## src/rtl/control_unit_pkg.sv

```systemverilog
// Shared definitions for the RV32I control unit: opcodes, decoded-instruction
// bit positions, ALU one-hot op encodings and the instruction class enum.
package control_unit_pkg;

  localparam logic [6:0] OPC_R      = 7'b0110011;
  localparam logic [6:0] OPC_I      = 7'b0010011;
  localparam logic [6:0] OPC_LOAD   = 7'b0000011;
  localparam logic [6:0] OPC_STORE  = 7'b0100011;
  localparam logic [6:0] OPC_BRANCH = 7'b1100011;
  localparam logic [6:0] OPC_LUI    = 7'b0110111;
  localparam logic [6:0] OPC_AUIPC  = 7'b0010111;
  localparam logic [6:0] OPC_JAL    = 7'b1101111;
  localparam logic [6:0] OPC_JALR   = 7'b1100111;

  localparam int unsigned BIT_ADD   = 0;
  localparam int unsigned BIT_AND   = 9;
  localparam int unsigned BIT_ADDI  = 10;
  localparam int unsigned BIT_SLTI  = 11;
  localparam int unsigned BIT_SLTIU = 12;
  localparam int unsigned BIT_XORI  = 13;
  localparam int unsigned BIT_ORI   = 14;
  localparam int unsigned BIT_ANDI  = 15;
  localparam int unsigned BIT_SLLI  = 16;
  localparam int unsigned BIT_SRLI  = 17;
  localparam int unsigned BIT_SRAI  = 18;
  localparam int unsigned BIT_LB    = 19;
  localparam int unsigned BIT_LH    = 20;
  localparam int unsigned BIT_LW    = 21;
  localparam int unsigned BIT_LBU   = 22;
  localparam int unsigned BIT_LHU   = 23;
  localparam int unsigned BIT_SB    = 24;
  localparam int unsigned BIT_SH    = 25;
  localparam int unsigned BIT_SW    = 26;
  localparam int unsigned BIT_BEQ   = 27;
  localparam int unsigned BIT_BNE   = 28;
  localparam int unsigned BIT_BLT   = 29;
  localparam int unsigned BIT_BGE   = 30;
  localparam int unsigned BIT_BLTU  = 31;
  localparam int unsigned BIT_BGEU  = 32;
  localparam int unsigned BIT_LUI   = 33;
  localparam int unsigned BIT_AUIPC = 34;
  localparam int unsigned BIT_JAL   = 35;
  localparam int unsigned BIT_JALR  = 36;

  localparam logic [9:0] ALU_ADD  = 10'h001;
  localparam logic [9:0] ALU_SUB  = 10'h002;
  localparam logic [9:0] ALU_SLL  = 10'h004;
  localparam logic [9:0] ALU_SLT  = 10'h008;
  localparam logic [9:0] ALU_SLTU = 10'h010;
  localparam logic [9:0] ALU_XOR  = 10'h020;
  localparam logic [9:0] ALU_SRL  = 10'h040;
  localparam logic [9:0] ALU_SRA  = 10'h080;
  localparam logic [9:0] ALU_OR   = 10'h100;
  localparam logic [9:0] ALU_AND  = 10'h200;

  typedef enum logic [3:0] {
    CLS_NONE, CLS_R, CLS_I, CLS_LOAD, CLS_STORE,
    CLS_BRANCH, CLS_LUI, CLS_AUIPC, CLS_JAL, CLS_JALR
  } instr_class_e;

  // Keeps the ALU op strictly one-hot even if several decode bits are set.
  function automatic logic [9:0] first_one(input logic [9:0] v);
    logic [9:0] r;
    r = '0;
    for (int i = 9; i >= 0; i--)
      if (v[i]) r = 10'b1 << i;
    return r;
  endfunction

endpackage

```

## src/rtl/control_unit_branch_compare.sv

```systemverilog
// Branch condition evaluation from the register operands; the six select
// bits are the beq..bgeu slice of the decoded instruction.
module branch_compare
  import control_unit_pkg::*;
(
  input  logic [31:0] rs1,
  input  logic [31:0] rs2,
  input  logic [5:0]  br_bits,
  output logic        taken
);

  always_comb begin
    taken = 1'b0;
    if      (br_bits[BIT_BEQ  - BIT_BEQ]) taken = (rs1 == rs2);
    else if (br_bits[BIT_BNE  - BIT_BEQ]) taken = (rs1 != rs2);
    else if (br_bits[BIT_BLT  - BIT_BEQ]) taken = ($signed(rs1) <  $signed(rs2));
    else if (br_bits[BIT_BGE  - BIT_BEQ]) taken = ($signed(rs1) >= $signed(rs2));
    else if (br_bits[BIT_BLTU - BIT_BEQ]) taken = (rs1 <  rs2);
    else if (br_bits[BIT_BGEU - BIT_BEQ]) taken = (rs1 >= rs2);
  end

endmodule

```

## src/rtl/control_unit.sv

```systemverilog
// RV32I control unit: drives ALU operands/op combinationally and registers
// writeback, memory and PC-redirect results one cycle later.
module control_unit
  import control_unit_pkg::*;
(
  input  logic        clk,
  input  logic        rst,
  input  logic [6:0]  opcode,
  input  logic [36:0] out_signal,
  input  logic [31:0] rs1_input,
  input  logic [31:0] rs2_input,
  input  logic [31:0] imm,
  input  logic [31:0] pc_input,
  input  logic [31:0] mem_read,
  input  logic [31:0] ALUoutput,
  output logic [9:0]  instructions,
  output logic [31:0] v1,
  output logic [31:0] v2,
  output logic [31:0] final_output,
  output logic [31:0] addr,
  output logic [31:0] mem_write,
  output logic        wr_en,
  output logic        j_signal,
  output logic [31:0] jump
);

  instr_class_e cls;
  logic         taken;
  logic [9:0]   imm_ops;
  logic [31:0]  nxt_final, nxt_addr, nxt_mem_write, nxt_jump;
  logic         nxt_wr_en, nxt_j;

  branch_compare u_branch_compare (
    .rs1     (rs1_input),
    .rs2     (rs2_input),
    .br_bits (out_signal[BIT_BGEU:BIT_BEQ]),
    .taken   (taken)
  );

  always_comb begin
    unique case (opcode)
      OPC_R:      cls = CLS_R;
      OPC_I:      cls = CLS_I;
      OPC_LOAD:   cls = CLS_LOAD;
      OPC_STORE:  cls = CLS_STORE;
      OPC_BRANCH: cls = CLS_BRANCH;
      OPC_LUI:    cls = CLS_LUI;
      OPC_AUIPC:  cls = CLS_AUIPC;
      OPC_JAL:    cls = CLS_JAL;
      OPC_JALR:   cls = CLS_JALR;
      default:    cls = CLS_NONE;
    endcase
  end

  // Immediate ops rearranged into the ALU one-hot bit order.
  assign imm_ops = {out_signal[BIT_ANDI], out_signal[BIT_ORI], out_signal[BIT_SRAI],
                    out_signal[BIT_SRLI], out_signal[BIT_XORI], out_signal[BIT_SLTIU],
                    out_signal[BIT_SLTI], out_signal[BIT_SLLI], 1'b0, out_signal[BIT_ADDI]};

  always_comb begin
    instructions  = '0;
    v1            = '0;
    v2            = '0;
    nxt_final     = '0;
    nxt_addr      = '0;
    nxt_mem_write = '0;
    nxt_jump      = '0;
    nxt_wr_en     = 1'b0;
    nxt_j         = 1'b0;
    case (cls)
      CLS_R: if (|out_signal[BIT_AND:BIT_ADD]) begin
        instructions = first_one(out_signal[BIT_AND:BIT_ADD]);
        v1 = rs1_input;
        v2 = rs2_input;
        nxt_final = ALUoutput;
      end
      CLS_I: if (|imm_ops) begin
        instructions = first_one(imm_ops);
        v1 = rs1_input;
        v2 = imm;
        nxt_final = ALUoutput;
      end
      CLS_LOAD: if (|out_signal[BIT_LHU:BIT_LB]) begin
        instructions = ALU_ADD;
        v1 = rs1_input;
        v2 = imm;
        nxt_addr = ALUoutput;
        if      (out_signal[BIT_LB])  nxt_final = {{24{mem_read[7]}}, mem_read[7:0]};
        else if (out_signal[BIT_LH])  nxt_final = {{16{mem_read[15]}}, mem_read[15:0]};
        else if (out_signal[BIT_LW])  nxt_final = mem_read;
        else if (out_signal[BIT_LBU]) nxt_final = {24'b0, mem_read[7:0]};
        else                          nxt_final = {16'b0, mem_read[15:0]};
      end
      CLS_STORE: if (|out_signal[BIT_SW:BIT_SB]) begin
        instructions = ALU_ADD;
        v1 = rs1_input;
        v2 = imm;
        nxt_addr  = ALUoutput;
        nxt_wr_en = 1'b1;
        if      (out_signal[BIT_SB]) nxt_mem_write = {24'b0, rs2_input[7:0]};
        else if (out_signal[BIT_SH]) nxt_mem_write = {16'b0, rs2_input[15:0]};
        else                         nxt_mem_write = rs2_input;
      end
      CLS_BRANCH: if (|out_signal[BIT_BGEU:BIT_BEQ]) begin
        instructions = ALU_SUB;
        v1 = rs1_input;
        v2 = rs2_input;
        nxt_j    = taken;
        nxt_jump = taken ? pc_input + imm : 32'd0;
      end
      CLS_LUI: if (out_signal[BIT_LUI]) begin
        instructions = ALU_ADD;
        v2 = imm;
        nxt_final = ALUoutput;
      end
      CLS_AUIPC: if (out_signal[BIT_AUIPC]) begin
        instructions = ALU_ADD;
        v1 = pc_input;
        v2 = imm;
        nxt_final = ALUoutput;
      end
      CLS_JAL: if (out_signal[BIT_JAL]) begin
        instructions = ALU_ADD;
        v1 = pc_input;
        v2 = imm;
        nxt_final = pc_input + 32'd4;
        nxt_j     = 1'b1;
        nxt_jump  = pc_input + imm;
      end
      CLS_JALR: if (out_signal[BIT_JALR]) begin
        instructions = ALU_ADD;
        v1 = rs1_input;
        v2 = imm;
        nxt_final = pc_input + 32'd4;
        nxt_j     = 1'b1;
        nxt_jump  = (rs1_input + imm) & ~32'd1;
      end
      default: ;
    endcase
  end

  always_ff @(posedge clk or posedge rst) begin
    if (rst) begin
      final_output <= '0;
      addr         <= '0;
      mem_write    <= '0;
      wr_en        <= 1'b0;
      j_signal     <= 1'b0;
      jump         <= '0;
    end else begin
      final_output <= nxt_final;
      addr         <= nxt_addr;
      mem_write    <= nxt_mem_write;
      wr_en        <= nxt_wr_en;
      j_signal     <= nxt_j;
      jump         <= nxt_jump;
    end
  end

endmodule

```

## config.mk

```make
export PLATFORM = ihp-sg13g2
export DESIGN_NAME = control_unit
export DESIGN_NICKNAME = d
export VERILOG_FILES = /design/src/rtl/control_unit_pkg.sv /design/src/rtl/control_unit_branch_compare.sv /design/src/rtl/control_unit.sv
export SDC_FILE = /design/constraint.sdc
export NUM_CORES = 1
export LEC_CHECK = 0
export BUFFER_PORTS_ARGS = -buffer_cell sg13g2_buf_2
export CORE_AREA = 17 17 223 226
export CTS_BUF_LIST = sg13g2_buf_16
export DETAILED_ROUTE_END_ITERATION = 6
export DIE_AREA = 0 0 240 243
export PLACE_DENSITY = 0.89
export SETUP_SLACK_MARGIN = 0.4
export SLEW_MARGIN = 20
export SYNTH_ARGS = -nofsm -noshare
export SYNTH_HDL_FRONTEND = slang
export SYNTH_SLANG_ARGS = --single-unit
```

## constraint.sdc

```tcl
create_clock -name clk -period 3 [get_ports clk]
set_input_delay 0.45 -clock clk [delete_from_list [all_inputs] [get_ports clk]]
set_output_delay 0.45 -clock clk [all_outputs]
set_load 0.005 [all_outputs]
```

Word level (Yosys, flattened, before mapping). Cells that the tools add are included.

Reduce and logical (&&, ||, !) cells: 5. Multiplexer cells: 85. Order comparisons: 4. $add $sub $neg: 3. Equal/unequal tests: 20.

Operators with widths (count): 2-to-1 mux 32 bit (37); one-hot mux 32 bit (9 select lines) (1); one-hot mux 32 bit (8 select lines) (1); one-hot mux 32 bit (7 select lines) (1); 2-to-1 mux 10 bit (21); one-hot mux 32 bit (3 select lines) (1); one-hot mux 10 bit (9 select lines) (1); adder 32 bit (2); greater-or-equal comparator 32 bit (2); less-than comparator 32 bit (2); one-hot mux 32 bit (2 select lines) (1); one-hot mux 4 bit (9 select lines) (1); adder 32 x 3 -> 32 bit, second input constant (1); == test 32 bit (1); inequality test 32 bit (1); == test 7 x 6 -> 1 bit, second input constant (3); == test 7 bit, second input constant (3); 2-to-1 mux 1 bit (17); == test 4 x 3 -> 1 bit, second input constant (4); 2-to-1 mux 16 bit (1); == test 7 x 5 -> 1 bit, second input constant (2); OR reduction 10 bit (1); OR reduction 9 bit (1); == test 4 x 2 -> 1 bit, second input constant (2); other kinds (8) (9).

Output and inout port bits: 204. Register bits: 130. Word-level logic and storage cells: 123. Input port bits: 238.

Depth between registers and ports, before layout. Gate-level depths: netlist of the first run.

Depth after elaboration: 12. Gate-level depth with buffers: 17. Depth with buffers taken out: 14.

Cells and area by module. From an unflattened synthesis of the first run, not the netlist that was laid out.

Cells, all modules: 1542. Area total of the unflattened synthesis: 20072.2 um^2.

Modules (own cells, without submodules): control_unit (instances 1, area each 17875.1 um^2, sequential area each 6368.5 um^2, cells an instance 1324); branch_compare (instances 1, area each 2197.2 um^2, sequential area each 0.0 um^2, cells an instance 218).

Worst setup path after synthesis of the first run. OpenSTA, ideal clock, no wires.

Kind: input to register. From: input port pc_input[2]. To: register final_output[31]. Setup slack: 0.545 ns. Data arrival time: 2.327 ns. Stages: 15. Path through: buf_8 -> and4_1 -> buf_2 -> and4_1 -> and3_1 -> buf_2 -> nand3_1 -> or4_1 -> nor2_1 -> and4_1 -> and4_1 -> and3_2 -> nand3_1 -> xor2_1 -> o21ai_1.

Longest elaborated chain between the ends: 3. Elaborated cells between the ends (all ways): 4. Classes of those cells: add/sub (1); mux (3).

RTL lines: start: declaration (RTL line control_unit.sv:13) `input logic [31:0] pc_input,`; adder 32 x 3 -> 32 bit (*) (RTL line control_unit.sv:126, control_unit.sv:134); 2-to-1 mux 32 bit (on tied branches) (RTL line control_unit.sv:130, control_unit.sv:122); one-hot mux 32 bit (7 select lines) (*) (RTL line control_unit.sv:70) `case (cls)`; net nxt_final[31] (RTL line control_unit.sv:30) `logic [31:0] nxt_final, nxt_addr, nxt_mem_write, nxt_jump;`; end signal: assignment (RTL line control_unit.sv:151) `final_output <= nxt_final;`; end: declaration (RTL line control_unit.sv:19) `output logic [31:0] final_output,`.

The timed path passes the listed nets; every way through them passes the cells marked *.

Final worst setup path of the first run.
From: input port pc_input[4]. To: register final_output[31].

Same word-level chain as after synthesis.

==> results by group, run 1 <==
Finish
  – Final non-filler cell total: 2,031
  – Synthesis-to-layout area growth: 30.4%
  – Ant diodes: 0
  – Filler Cell Count: 2,139
  – Nets: around 2,300
  – Share of cells above drive strength 1: about 27%

Route
  – WL final: 67,300 um
  – Pre-antenna DRT Iters: 5
  – Vias per cell: 6.67
  – DR iter-0 viols: 1,381
  – # DRC: 0
  – WL/cell: 33.1 um
  – Via count: 13,550
  – ANT nets after route: 0

Setup path
  – CP arrival: 2.66 ns
  – Max FO, Critical Path: 8
  – Slowest-stage cell, CP: or4_1
  – Critical Path End Type: flop
  – Kind of cell adding the most delay to the critical path: simple AND/OR/NAND/NOR gates
  – Setup Crit Path Kind: in -> reg
  – Worst path most repeated cell: and4_1
  – CP startpoint kind: input pin
  – Largest stage delay, worst path: 0.29 ns
  – Crit path buffers/inverters: 1
  – CP cell instances: buf_2 > and4_1 > and4_1 > and3_2 > nand3_1 > or4_1 > nor2_2 > and4_1 > and4_1 > and3_2 > nand3_1 > xor2_1 > o21ai_1
  – CP required: 3.15 ns

Power and ir drop
  – Power Density: 246 mW/mm2
  – Maximum vdd ir drop: 8.65 mV
  – Leakage: 1190 nW

Die
  – Tap cell count: 0
  – Die W: approximately 240 um
  – Boundary Pins: 442
  – # rows: 54
  – DIE HEIGHT: ~240 um
  – Area of the core: 0.0419 mm2
  – Initial Util: 47.9%
  – Die ar.: 0.0583 mm2

Synthesis
  – Top cells by area, synth: dfrbpq_1 (32%), xnor2_1 (7.9%), o21ai_1 (7.0%)
  – Primary FF master, synth: dfrbpq_1
  – Mapped cell area: 0.0201 mm2
  – Seq/Total Area, Yosys: 31.7%
  – Synth cell types: 37
  – Post-synth top area cell: dfrbpq_1
  – Yosys warns: 1
  – Synthesized flop and latch total: 130
  – Synthesized Nets: 1,781
  – Cells after synthesis: ~1,500
  – Mean Syn Cell Area: 13.0 um2
  – Top-area cell type share of the netlist area: 31.7%

Clocking
  – CTS tree: built
  – Hold_buf cts: 0
  – H-tree depth: 5
  – Clock Tree Buf Depth: 3
  – Clk slew on worst S/H paths: 0.02 ns
  – Clock sinks: 130
  – Clk root buf: buf_16
  – Inserted Clock Buffers: 49

Global route
  – Grt total ovfl: 0
  – Vias in the first global route: roughly 12,000
  – Largest net degree at the start of global routing: 17
  – First-pass GRT wire length: 96,500 um
  – Initial antenna violation count: 0
  – GRT Resource Usage Total: roughly 15%

STA
  – Crit path time final: approximately 2.5 ns
  – Max-fanout violation count: 1
  – Final setup fails: 0
  – Max transition margin: 79.6%
  – RSZ-0062 raised after global routing: yes
  – Slew @ Worst Pin: slightly above 0.5 ns
  – Setup_tns: 0 ns
  – Fmax: 0.398 GHz
  – Max-slew violations: 0
  – Final Hold Vio Count: 0
  – Period Utilization, post-route: between 80 and 90%

Placement
  – DP Wirelength: 53,500 um
  – RD Place Congestion: 0.580
  – Dpl cells: 1,951
  – Port buffer count: 441

Flow run
  – Max Cap Viol: 0

Run status
  – Failing checks: fanout limit
  – Status: complete, but fails checks

Worst hold path
  – Hold crit path type: in -> reg
cell usage after synthesis, types with 11 or more instances:
master,n
nor2b_1,28
nand4_1,22
and2_1,90
xor2_1,54
o21ai_1,155
nand2b_1,28
buf_1,101
xnor2_1,109
a22oi_1,101
a21o_1,32
a221oi_1,31
nand3_1,38
inv_1,140
nand2_1,126
nor2_1,88
buf_2,30
nor3_1,41
buf_4,11
dfrbpq_1,130
nor4_1,26
a21oi_1,73
or2_1,20
through the flow:
stage,hold slack (ns),area [um2],util [%],setup WS [ns],total power [mW]
6_report,0.323,26200,62.5,0.485,6.45
5_1_grt,0.278,26200,62.5,0.323,6.61
4_1_cts,0.283,25800,61.6,0.413,6.41
3_5_place_dp,0.609,23600,56.2,0.0642,3.19
3_3_place_gp,0.609,23600,56.2,0.0878,3.16
2_1_floorplan,0.537,20100,-,0.545,2.94
logic make-up after synthesis:
kind of cell / share of synthesized area (%)
compound gates: 20.4
xor+xnor: 11.8
buf+inv: 11.0
flops: 31.7
mux: 0.271
simple gates: 24.9
final timing paths:
path                       cells after the start          from  slack (ns)               end
hold / removal                                 2  ALUoutput[5]        0.32           addr[5]
min in group asynchronous                      2           rst        0.45          addr[26]
setup / recovery                              13   pc_input[4]        0.48  final_output[31]
max in group asynchronous                      5           rst        1.72     mem_write[16]
flip-flops by register name, indices dropped and copies added (netlist names):
name	cells
addr	32
final_output	32
j_signal	1
jump	32
mem_write	32
wr_en	1
repair_timing:
action	4_1_cts	5_1_grt
pin swaps	0	13
endpoints found under the setup margin	46	86
gates resized for setup	5	22
setup buffers	2	27
layer usage:
| layer | global-route usage (%) | wire [um] | up-vias |
|---|---|---|---|
| Metal5 | 0 | 46 | - |
| Metal4 | 1.15 | 5880 | 10 |
| Metal3 | 22.0 | 28700 | 924 |
| Metal2 | 36.9 | 32700 | 6341 |
| Metal1 | - | - | 6275 |
power by group:
| part | switching, mW | internal [mW] |
|---|---|---|
| clock | 0.861 | 2.37 |
| combinational | 0.504 | 0.348 |
| sequential | 0.00226 | 2.37 |
| total | 1.37 | 5.08 |
final cells by class:
type                            instances  area (um2)  share of cell area (%)
Timing Repair Buffer                  589        5200                    19.9
Clock inverter                          2        10.9                  0.0416
Sequential cell                       130        6370                    24.3
Multi-Input combinational cell       1121       11600                    44.4
Inverter                              140         764                    2.92
Clock buffer                           49        2220                    8.49
placed cells by master, fill, tap and decap left out, types with 5 or more instances in the layout:
| master | count |
|---|---|
| a21o_1 | 31 |
| a22oi_1 | 101 |
| buf_2 | 466 |
| inv_1 | 141 |
| and3_1 | 8 |
| nor4_2 | 8 |
| nand2b_1 | 28 |
| buf_1 | 117 |
| buf_16 | 49 |
| xnor2_1 | 109 |
| or3_1 | 6 |
| nor4_1 | 20 |
| nor2_1 | 87 |
| or4_1 | 8 |
| dfrbpq_1 | 130 |
| a221oi_1 | 31 |
| nor3_2 | 5 |
| and4_1 | 10 |
| a21oi_1 | 72 |
| xor2_1 | 54 |
| o21ai_1 | 155 |
| nand3b_1 | 7 |
| nor2b_1 | 28 |
| nor3_1 | 38 |
| nand2_1 | 123 |
| or2_1 | 19 |
| nand4_1 | 22 |
| and2_1 | 90 |
| nand3_1 | 38 |
| a21oi_2 | 5 |
Power figures use the tool's default switching activity.
==> run 2: changes to the inputs <==
==> constraint.sdc (replaced) <==
create_clock -name clk -period 2 [get_ports clk]
set_input_delay 0.3 -clock clk [delete_from_list [all_inputs] [get_ports clk]]
set_output_delay 0.3 -clock clk [all_outputs]
set_load 0.005 [all_outputs]
==> run 2 against run 1 <==
  * The flow finishes with violations (fanout limit, setup timing)
  * Wire length increased by 34%
  * Sequential power rose by 50%
  * Total power up 58%
  * Critical path depth increased by 8
  * Combinational power up 100%
  * Design area is 20% higher
  * First-iteration DRC count up 71%
==> results by group, run 2 (same netlist as run 1, synthesis figures left out) <==
STA
  – Final setup fails: 36 (+36)
  – RSZ-0062 raised after global routing: yes
  – Max-fanout violation count: 1 (unchanged)
  – Final setup margin: -0.443 ns (-0.927 ns)
  – Final Hold Vio Count: 0 (unchanged)
  – Period Utilization, post-route: 122%
  – Setup_tns: -9.56 ns (-9.56 ns)
  – Fmax: 0.409 GHz
  – Hold_ws: 0.172 ns (-0.151 ns)
  – Max-slew violations: 0 (unchanged)
  – Slew @ Worst Pin: 0.395 ns (-0.116 ns)
  – Max transition margin: 84.2% (+4.6 points)
  – Crit path time final: 2.44 ns

Power and ir drop
  – Maximum vdd ir drop: 12.3 mV (+42%)
  – Power Density: 325 mW/mm2 (+32%)
  – Leakage: 1010 nW (-15%)

Worst hold path
  – Hold Path Origin: ALUoutput[20]
  – Worst Hold Path EP: addr[20]
  – Hold Path Cell Cnt: 2 (unchanged)
  – Hold crit path type: in -> reg

Route
  – Pre-antenna DRT Iters: 7 (+2)
  – WL/cell: 36.1 um (+9.1%)
  – ANT nets after route: 0 (unchanged)
  – Vias per cell: 6.91 (+3.5%)
  – DR iter-0 viols: 2,366 (+71%)
  – Via count: 17,174 (+27%)
  – WL final: 89,800 um (+34%)
  – # DRC: 0 (unchanged)

Finish
  – Final Cell Area: 0.0313 mm2 (+20%)
  – Ant diodes: 0 (unchanged)
  – Nets: 2,724 (+20%)
  – Share of cells above drive strength 1: 27.8% (+0.51 points)
  – Most frequent cells in the layout: buf_2 (488), buf_1 (486), o21ai_1 (155), inv_1 (138), dfrbpq_1 (130)
  – Commonest non-fill, non-tap cell in the layout: buf_2
  – Final non-filler cell total: 2,486 (+22%)
  – Synthesis-to-layout area growth: 56.0%

Run status
  – Status: complete, but fails checks
  – Failing checks: fanout limit, setup timing

Placement
  – Area after DPL: 0.0263 mm2 (+12%)
  – RD Place Congestion: 0.576 (-0.78%)
  – Port buffer count: 441 (unchanged)
  – Place WS: -0.531 ns (-0.595 ns)
  – Dpl cells: 2,289 (+17%)
  – DP Wirelength: 59,600 um (+11%)

Global route
  – First-pass GRT wire length: 119,000 um (+23%)
  – Largest net degree at the start of global routing: 17 (unchanged)
  – Vias in the first global route: 15,121 (+21%)
  – Grt total ovfl: 0 (unchanged)
  – GRT Resource Usage Total: 18.1% (+3.6 points)
  – Initial antenna violation count: 0 (unchanged)

Die
  – Boundary Pins: 442 (unchanged)
  – DIE HEIGHT: 243 um (unchanged)
  – Area of the core: 0.0419 mm2 (unchanged)
  – Die ar.: 0.0583 mm2 (unchanged)
  – Die W: 240 um (unchanged)
  – Tap cell count: 0 (unchanged)
  – Initial Util: 47.9% (unchanged)
  – # rows: 54 (unchanged)

Flow run
  – Max Cap Viol: 0 (unchanged)

Setup path
  – Max FO, Critical Path: 5 (-3)
  – CP required: 2.15 ns (-1.00 ns)
  – CP arrival: 2.59 ns (-0.07 ns)
  – Critical Path End Type: flop
  – Setup Crit Path Kind: in -> reg
  – CP startpoint kind: input pin

Clocking
  – Clk root buf: buf_16
  – Clk slew on worst S/H paths: 0.02 ns (about the same)
  – H-tree depth: 5 (unchanged)
  – Clock Tree Buf Depth: 3 (unchanged)
  – Inserted Clock Buffers: 49 (unchanged)
  – CTS tree: built
  – Clock sinks: 130 (unchanged)
==> run 2: cell types whose count changed in the layout (fill, tap and decap cells not counted), moves of 8 or more <==
| cell | delta |
|---|---|
| nand2_2 | +12 |
| nor2_2 | +10 |
| buf_2 | +22 |
| a21oi_2 | +9 |
| buf_1 | +369 |
| nor2_1 | -10 |
| a21oi_1 | -9 |
| nor3_2 | +8 |
| buf_16 | +24 |
| nor3_1 | -8 |
| buf_8 | +36 |
| nand2_1 | -12 |
==> run 2: worst max path at each step <==
stage / cells past startpoint / slack (ns) / to / from
after floorplan: 17 / -0.21 / final_output[28] / pc_input[5]
after global placement: 16 / -0.43 / jump[31] / imm[0]
after detailed placement: 16 / -0.53 / jump[30] / rs1_input[0]
after CTS: 18 / -0.19 / jump[17] / imm[0]
after global routing: 17 / -0.46 / jump[17] / pc_input[4]
final: 21 / -0.44 / jump[24] / pc_input[4]
==> run 2: per-layer routing <==
| layer | vias up | share of wire, % | wire length (um) | GRT usage [%] |
|---|---|---|---|---|
| Metal5 | - | 0.67 | 599 | 0 |
| Metal4 | 119 | 18 | 16600 | 5.27 |
| Metal3 | 2032 | 38 | 34200 | 25.3 |
| Metal2 | 7805 | 43 | 38500 | 44.9 |
| Metal1 | 7218 | - | - | - |
==> run 2: power breakdown <==
part	switching, mW	total, mW	internal [mW]
logic	0.980	1.74	0.765
registers	0.00475	3.55	3.55
clock network	1.35	4.90	3.55
total	2.34	10.2	7.86
==> run 2: metrics by stage <==
| stage | util, % | total power [mW] |
|---|---|---|
| 4_1_cts | 72.9 | 9.92 |
| 3_5_place_dp | 62.7 | 4.98 |
| 5_1_grt | 74.7 | 10.4 |
| 3_3_place_gp | 62.7 | 4.92 |
| 2_1_floorplan | - | 4.43 |
| 6_report | 74.7 | 10.2 |
==> run 2: layout make-up <==
| cell class | instances | area (um2) |
|---|---|---|
| multi-input cells | 1121 | 11900 |
| clock buffers | 49 | 2220 |
| repair buffers | 1044 | 10100 |
| clock inverters | 2 | 10.9 |
| flip-flops and latches | 130 | 6370 |
| inverters | 140 | 773 |
| fillers | 1592 | 10600 |
==> run 2: worst max-delay path, cell delays in order <==
cell	delay, ns
buf_16	0.06
xnor2_1	0.16
buf_1	0.10
nor4_1	0.26
a21o_1	0.18
o21ai_1	0.12
and3_1	0.11
o21ai_1	0.15
buf_1	0.14
buf_1	0.07
buf_1	0.06
buf_1	0.07
buf_1	0.07
buf_1	0.07
buf_1	0.06
buf_1	0.07
and3_2	0.16
a21o_1	0.12
o21ai_1	0.06
xnor2_1	0.11
o21ai_1	0.10
==> run 2: what timing repair did <==
action,in CTS,in global routing
pin swaps,138,77
setup buffers,106,40
endpoints found under the setup margin,124,150
hold endpoints to repair,0,0
gates resized for setup,133,64
hold buffers,0,0
==> run 3: changes to the inputs <==
--- a/config.mk
+++ b/config.mk
@@ -15,4 +15,5 @@
 export SLEW_MARGIN = 20
 export SYNTH_ARGS = -nofsm -noshare
 export SYNTH_HDL_FRONTEND = slang
+export SYNTH_HIERARCHICAL = 1
 export SYNTH_SLANG_ARGS = --single-unit
==> run 3 against run 2 <==
  * The run still ends with fanout limit, setup timing unresolved
  * Synthesized area is essentially flat
  * Global-route usage is 1.2 points lower
  * Design area fell by 0.98%
  * Sequential power about the same
  * Combinational power decreased by 3%
  * Clock-buffer cell count did not move
  * Synthesized cell count hardly changed
  * Critical endpoint is now jump[31]
  * Largest cell class unchanged
  * Largest power group unchanged
==> results by group, run 3 <==
Power and ir drop
  – Maximum vdd ir drop: 8.40 mV (-32%)
  – Sw frac: 22.1% (-0.79 points)
  – Combinational fraction of design power: 16.8% (-0.3 points)
  – Switching power: 2.23 mW (-4.6%)
  – Power Density: 325 mW/mm2 (-0.19%)
  – Leakage: 1010 nW (about the same)
  – Pint: 7.85 mW (-0.15%)
  – Sequential share of power: 35.3% (+0.5 points)
  – Clock power frac: 48.0% (about the same)
  – Total power: 10.1 mW (-1.2%)

Route
  – Vias per cell: 6.72 (-2.8%)
  – ANT nets after route: 0 (unchanged)
  – WL final: 81,100 um (-9.7%)
  – Metal2 Wirelength: 35,700 um (-7.1%)
  – Metal3 routed WL: 31,300 um (-8.5%)
  – DR iter-0 viols: 1,986 (-16%)
  – Pre-antenna DRT Iters: 6 (-1)
  – WL/cell: 32.7 um (-9.4%)
  – # DRC: 0 (unchanged)
  – Via count: 16,639 (-3.1%)
  – Detail Route Metal4 WL: 13,700 um (-18%)

Synthesis
  – Mapped cell area: 0.0201 mm2 (about the same)
  – Synthesized flop and latch total: 130 (unchanged)
  – Mean Syn Cell Area: 13.0 um2 (about the same)
  – Primary FF master, synth: dfrbpq_1
  – Synth cell types: 36 (-2.7%)
  – Most frequent cells after synthesis: o21ai_1 (153), inv_1 (131), dfrbpq_1 (130)
  – Most frequent cell after synthesis: o21ai_1
  – Top cells by area, synth: dfrbpq_1 (32%), xnor2_1 (7.3%), o21ai_1 (6.9%)
  – Synthesized Nets: 1,780 (-0.056%)
  – Cells after synthesis: 1,542 (-0.065%)
  – Top-area cell type share of the netlist area: 31.7% (about the same)
  – Yosys warns: 4 (+3)
  – Post-synth top area cell: dfrbpq_1
  – Seq/Total Area, Yosys: 31.7% (about the same)

STA
  – Final Hold Vio Count: 0 (unchanged)
  – RSZ-0062 raised after global routing: yes
  – Max-fanout violation count: 1 (unchanged)
  – Max transition margin: 86.0% (+1.7 points)
  – Crit path time final: 2.55 ns (+0.106 ns)
  – Setup_tns: -9.85 ns (-0.290 ns)
  – Hold_ws: 0.168 ns (-0.00351 ns)
  – Fmax: 0.392 GHz (-4.2%)
  – Slew @ Worst Pin: 0.352 ns (-0.0435 ns)
  – Final setup fails: 64 (+78%)
  – Max-slew violations: 0 (unchanged)
  – Period Utilization, post-route: 127% (+5.3 points)
  – Final setup margin: -0.548 ns (-0.106 ns)

Die
  – Initial Util: 47.9% (about the same)
  – Die W: 240 um (unchanged)
  – # rows: 54 (unchanged)
  – DIE HEIGHT: 243 um (unchanged)
  – Tap cell count: 0 (unchanged)
  – Die ar.: 0.0583 mm2 (unchanged)
  – Area of the core: 0.0419 mm2 (unchanged)
  – Boundary Pins: 442 (unchanged)

Finish
  – Final Cell Area: 0.0310 mm2 (-0.98%)
  – Nets: 2,715 (-0.33%)
  – Final non-filler cell total: 2,477 (-0.36%)
  – Share of cells above drive strength 1: 26.7% (-1.1 points)
  – Commonest non-fill, non-tap cell in the layout: buf_1
  – Filler Cell Count: 1,653 (+3.8%)
  – Final Core Density: 74.0% (-0.73 points)
  – Synthesis-to-layout area growth: 54.6%
  – Ant diodes: 0 (unchanged)
  – Most frequent cells in the layout: buf_1 (480), buf_2 (474), o21ai_1 (153), dfrbpq_1 (130), inv_1 (122)

Placement
  – Port buffer count: 441 (unchanged)
  – Area after DPL: 0.0269 mm2 (+2.2%)
  – Place WS: -0.587 ns (-0.0562 ns)
  – Dpl cells: 2,325 (+1.6%)
  – DP Wirelength: 57,800 um (-3.0%)
  – RD Place Congestion: 0.606 (+5.3%)

Setup path
  – Setup Crit Path Kind: in -> reg
  – CP arrival: 2.70 ns (+0.11 ns)
  – Critical Path End Type: flop
  – Max FO, Critical Path: 4 (-1)
  – CP required: 2.15 ns (about the same)
  – CP startpoint kind: input pin

Global route
  – GRT Resource Usage Total: 16.9% (-1.2 points)
  – Largest net degree at the start of global routing: 17 (unchanged)
  – First-pass GRT wire length: 112,000 um (-5.7%)
  – Grt total ovfl: 0 (unchanged)
  – Initial antenna violation count: 0 (unchanged)
  – Vias in the first global route: 14,837 (-1.9%)

Clocking
  – CTS tree: built
  – Inserted Clock Buffers: 49 (unchanged)
  – Clock sinks: 130 (unchanged)
  – Hold_buf cts: 0 (unchanged)
  – H-tree depth: 5 (unchanged)
  – Clk root buf: buf_16
  – Clock Tree Buf Depth: 3 (unchanged)
  – Clk slew on worst S/H paths: 0.02 ns (about the same)

Run status
  – Status: complete, but fails checks
  – Failing checks: fanout limit, setup timing

Worst hold path
  – Hold crit path type: in -> reg

Flow run
  – Max Cap Viol: 0 (unchanged)
==> run 3: cell count changes after synthesis, sizes merged, moves of 8 or more <==
| cell | before | now |
|---|---|---|
| xnor2 | 109 | 101 |
| nor2b | 28 | 44 |
| a22oi | 101 | 109 |
| buf | 152 | 135 |
| nor2 | 91 | 79 |
| nand2b | 28 | 46 |
| inv | 140 | 131 |
==> run 3: cells by family after synthesis <==
family / after synthesis / synth area share, %
xor+xnor: 155 / 11.2
flops: 130 / 31.7
mux: 1 / 0.0904
simple gates: 583 / 26.4
compound gates: 407 / 20.8
buf+inv: 266 / 9.68
==> run 3: power groups by stage <==
stage	clock network (mW)	logic (mW)	registers, mW
after floorplan	0	0.807	3.58
after global placement	0	1.36	3.58
after detailed placement	0	1.43	3.58
after CTS	4.82	1.54	3.55
after global routing	4.97	1.79	3.55
final	4.83	1.69	3.55
==> run 3: worst max-delay path, cell delays in order <==
cell,delay (ns)
buf_16,0.06
a21o_1,0.13
a221oi_1,0.20
or2_1,0.14
a221oi_1,0.12
buf_2,0.15
buf_1,0.09
a22oi_1,0.10
a21o_1,0.14
nand3_1,0.13
buf_1,0.12
a22oi_1,0.17
nor2_2,0.09
a221oi_1,0.23
buf_1,0.16
o21ai_1,0.09
o21ai_1,0.07
xnor2_1,0.09
o21ai_1,0.10
==> run 3: timing repair <==
| item | 4_1_cts | 5_1_grt |
|---|---|---|
| cloned | 0 | 0 |
| endpoints found under the setup margin | 128 | 120 |
| gates resized for setup | 89 | 42 |
| setup buffers | 60 | 41 |
| pin swaps | 102 | 50 |
==> run 3: final timing paths <==
kind / from / to / cells past startpoint
min: ALUoutput[2] / addr[2] / 2
max: imm[0] / jump[31] / 19
max in group asynchronous: rst / mem_write[2] / 4
min in group asynchronous: rst / jump[15] / 2
==> run 3: area by class of cell <==
class | instances | area [um2] | area share (%)
Multi-Input combinational cell | 1146 | 12000 | 38.7
Timing Repair Buffer | 1019 | 9690 | 31.2
Sequential cell | 130 | 6370 | 20.5
Clock buffer | 49 | 2220 | 7.16
Inverter | 131 | 740 | 2.39
Clock inverter | 2 | 10.9 | 0.0351
==> run 3: metal layers <==
metal   track usage [%]  part of all wire, %  vias to the layer above
Metal1                -                    -                     7213
Metal2             42.4                   44                     7590
Metal3             23.5                   39                     1745
Metal4             4.36                   17                       91
Metal5                0                 0.47                        -
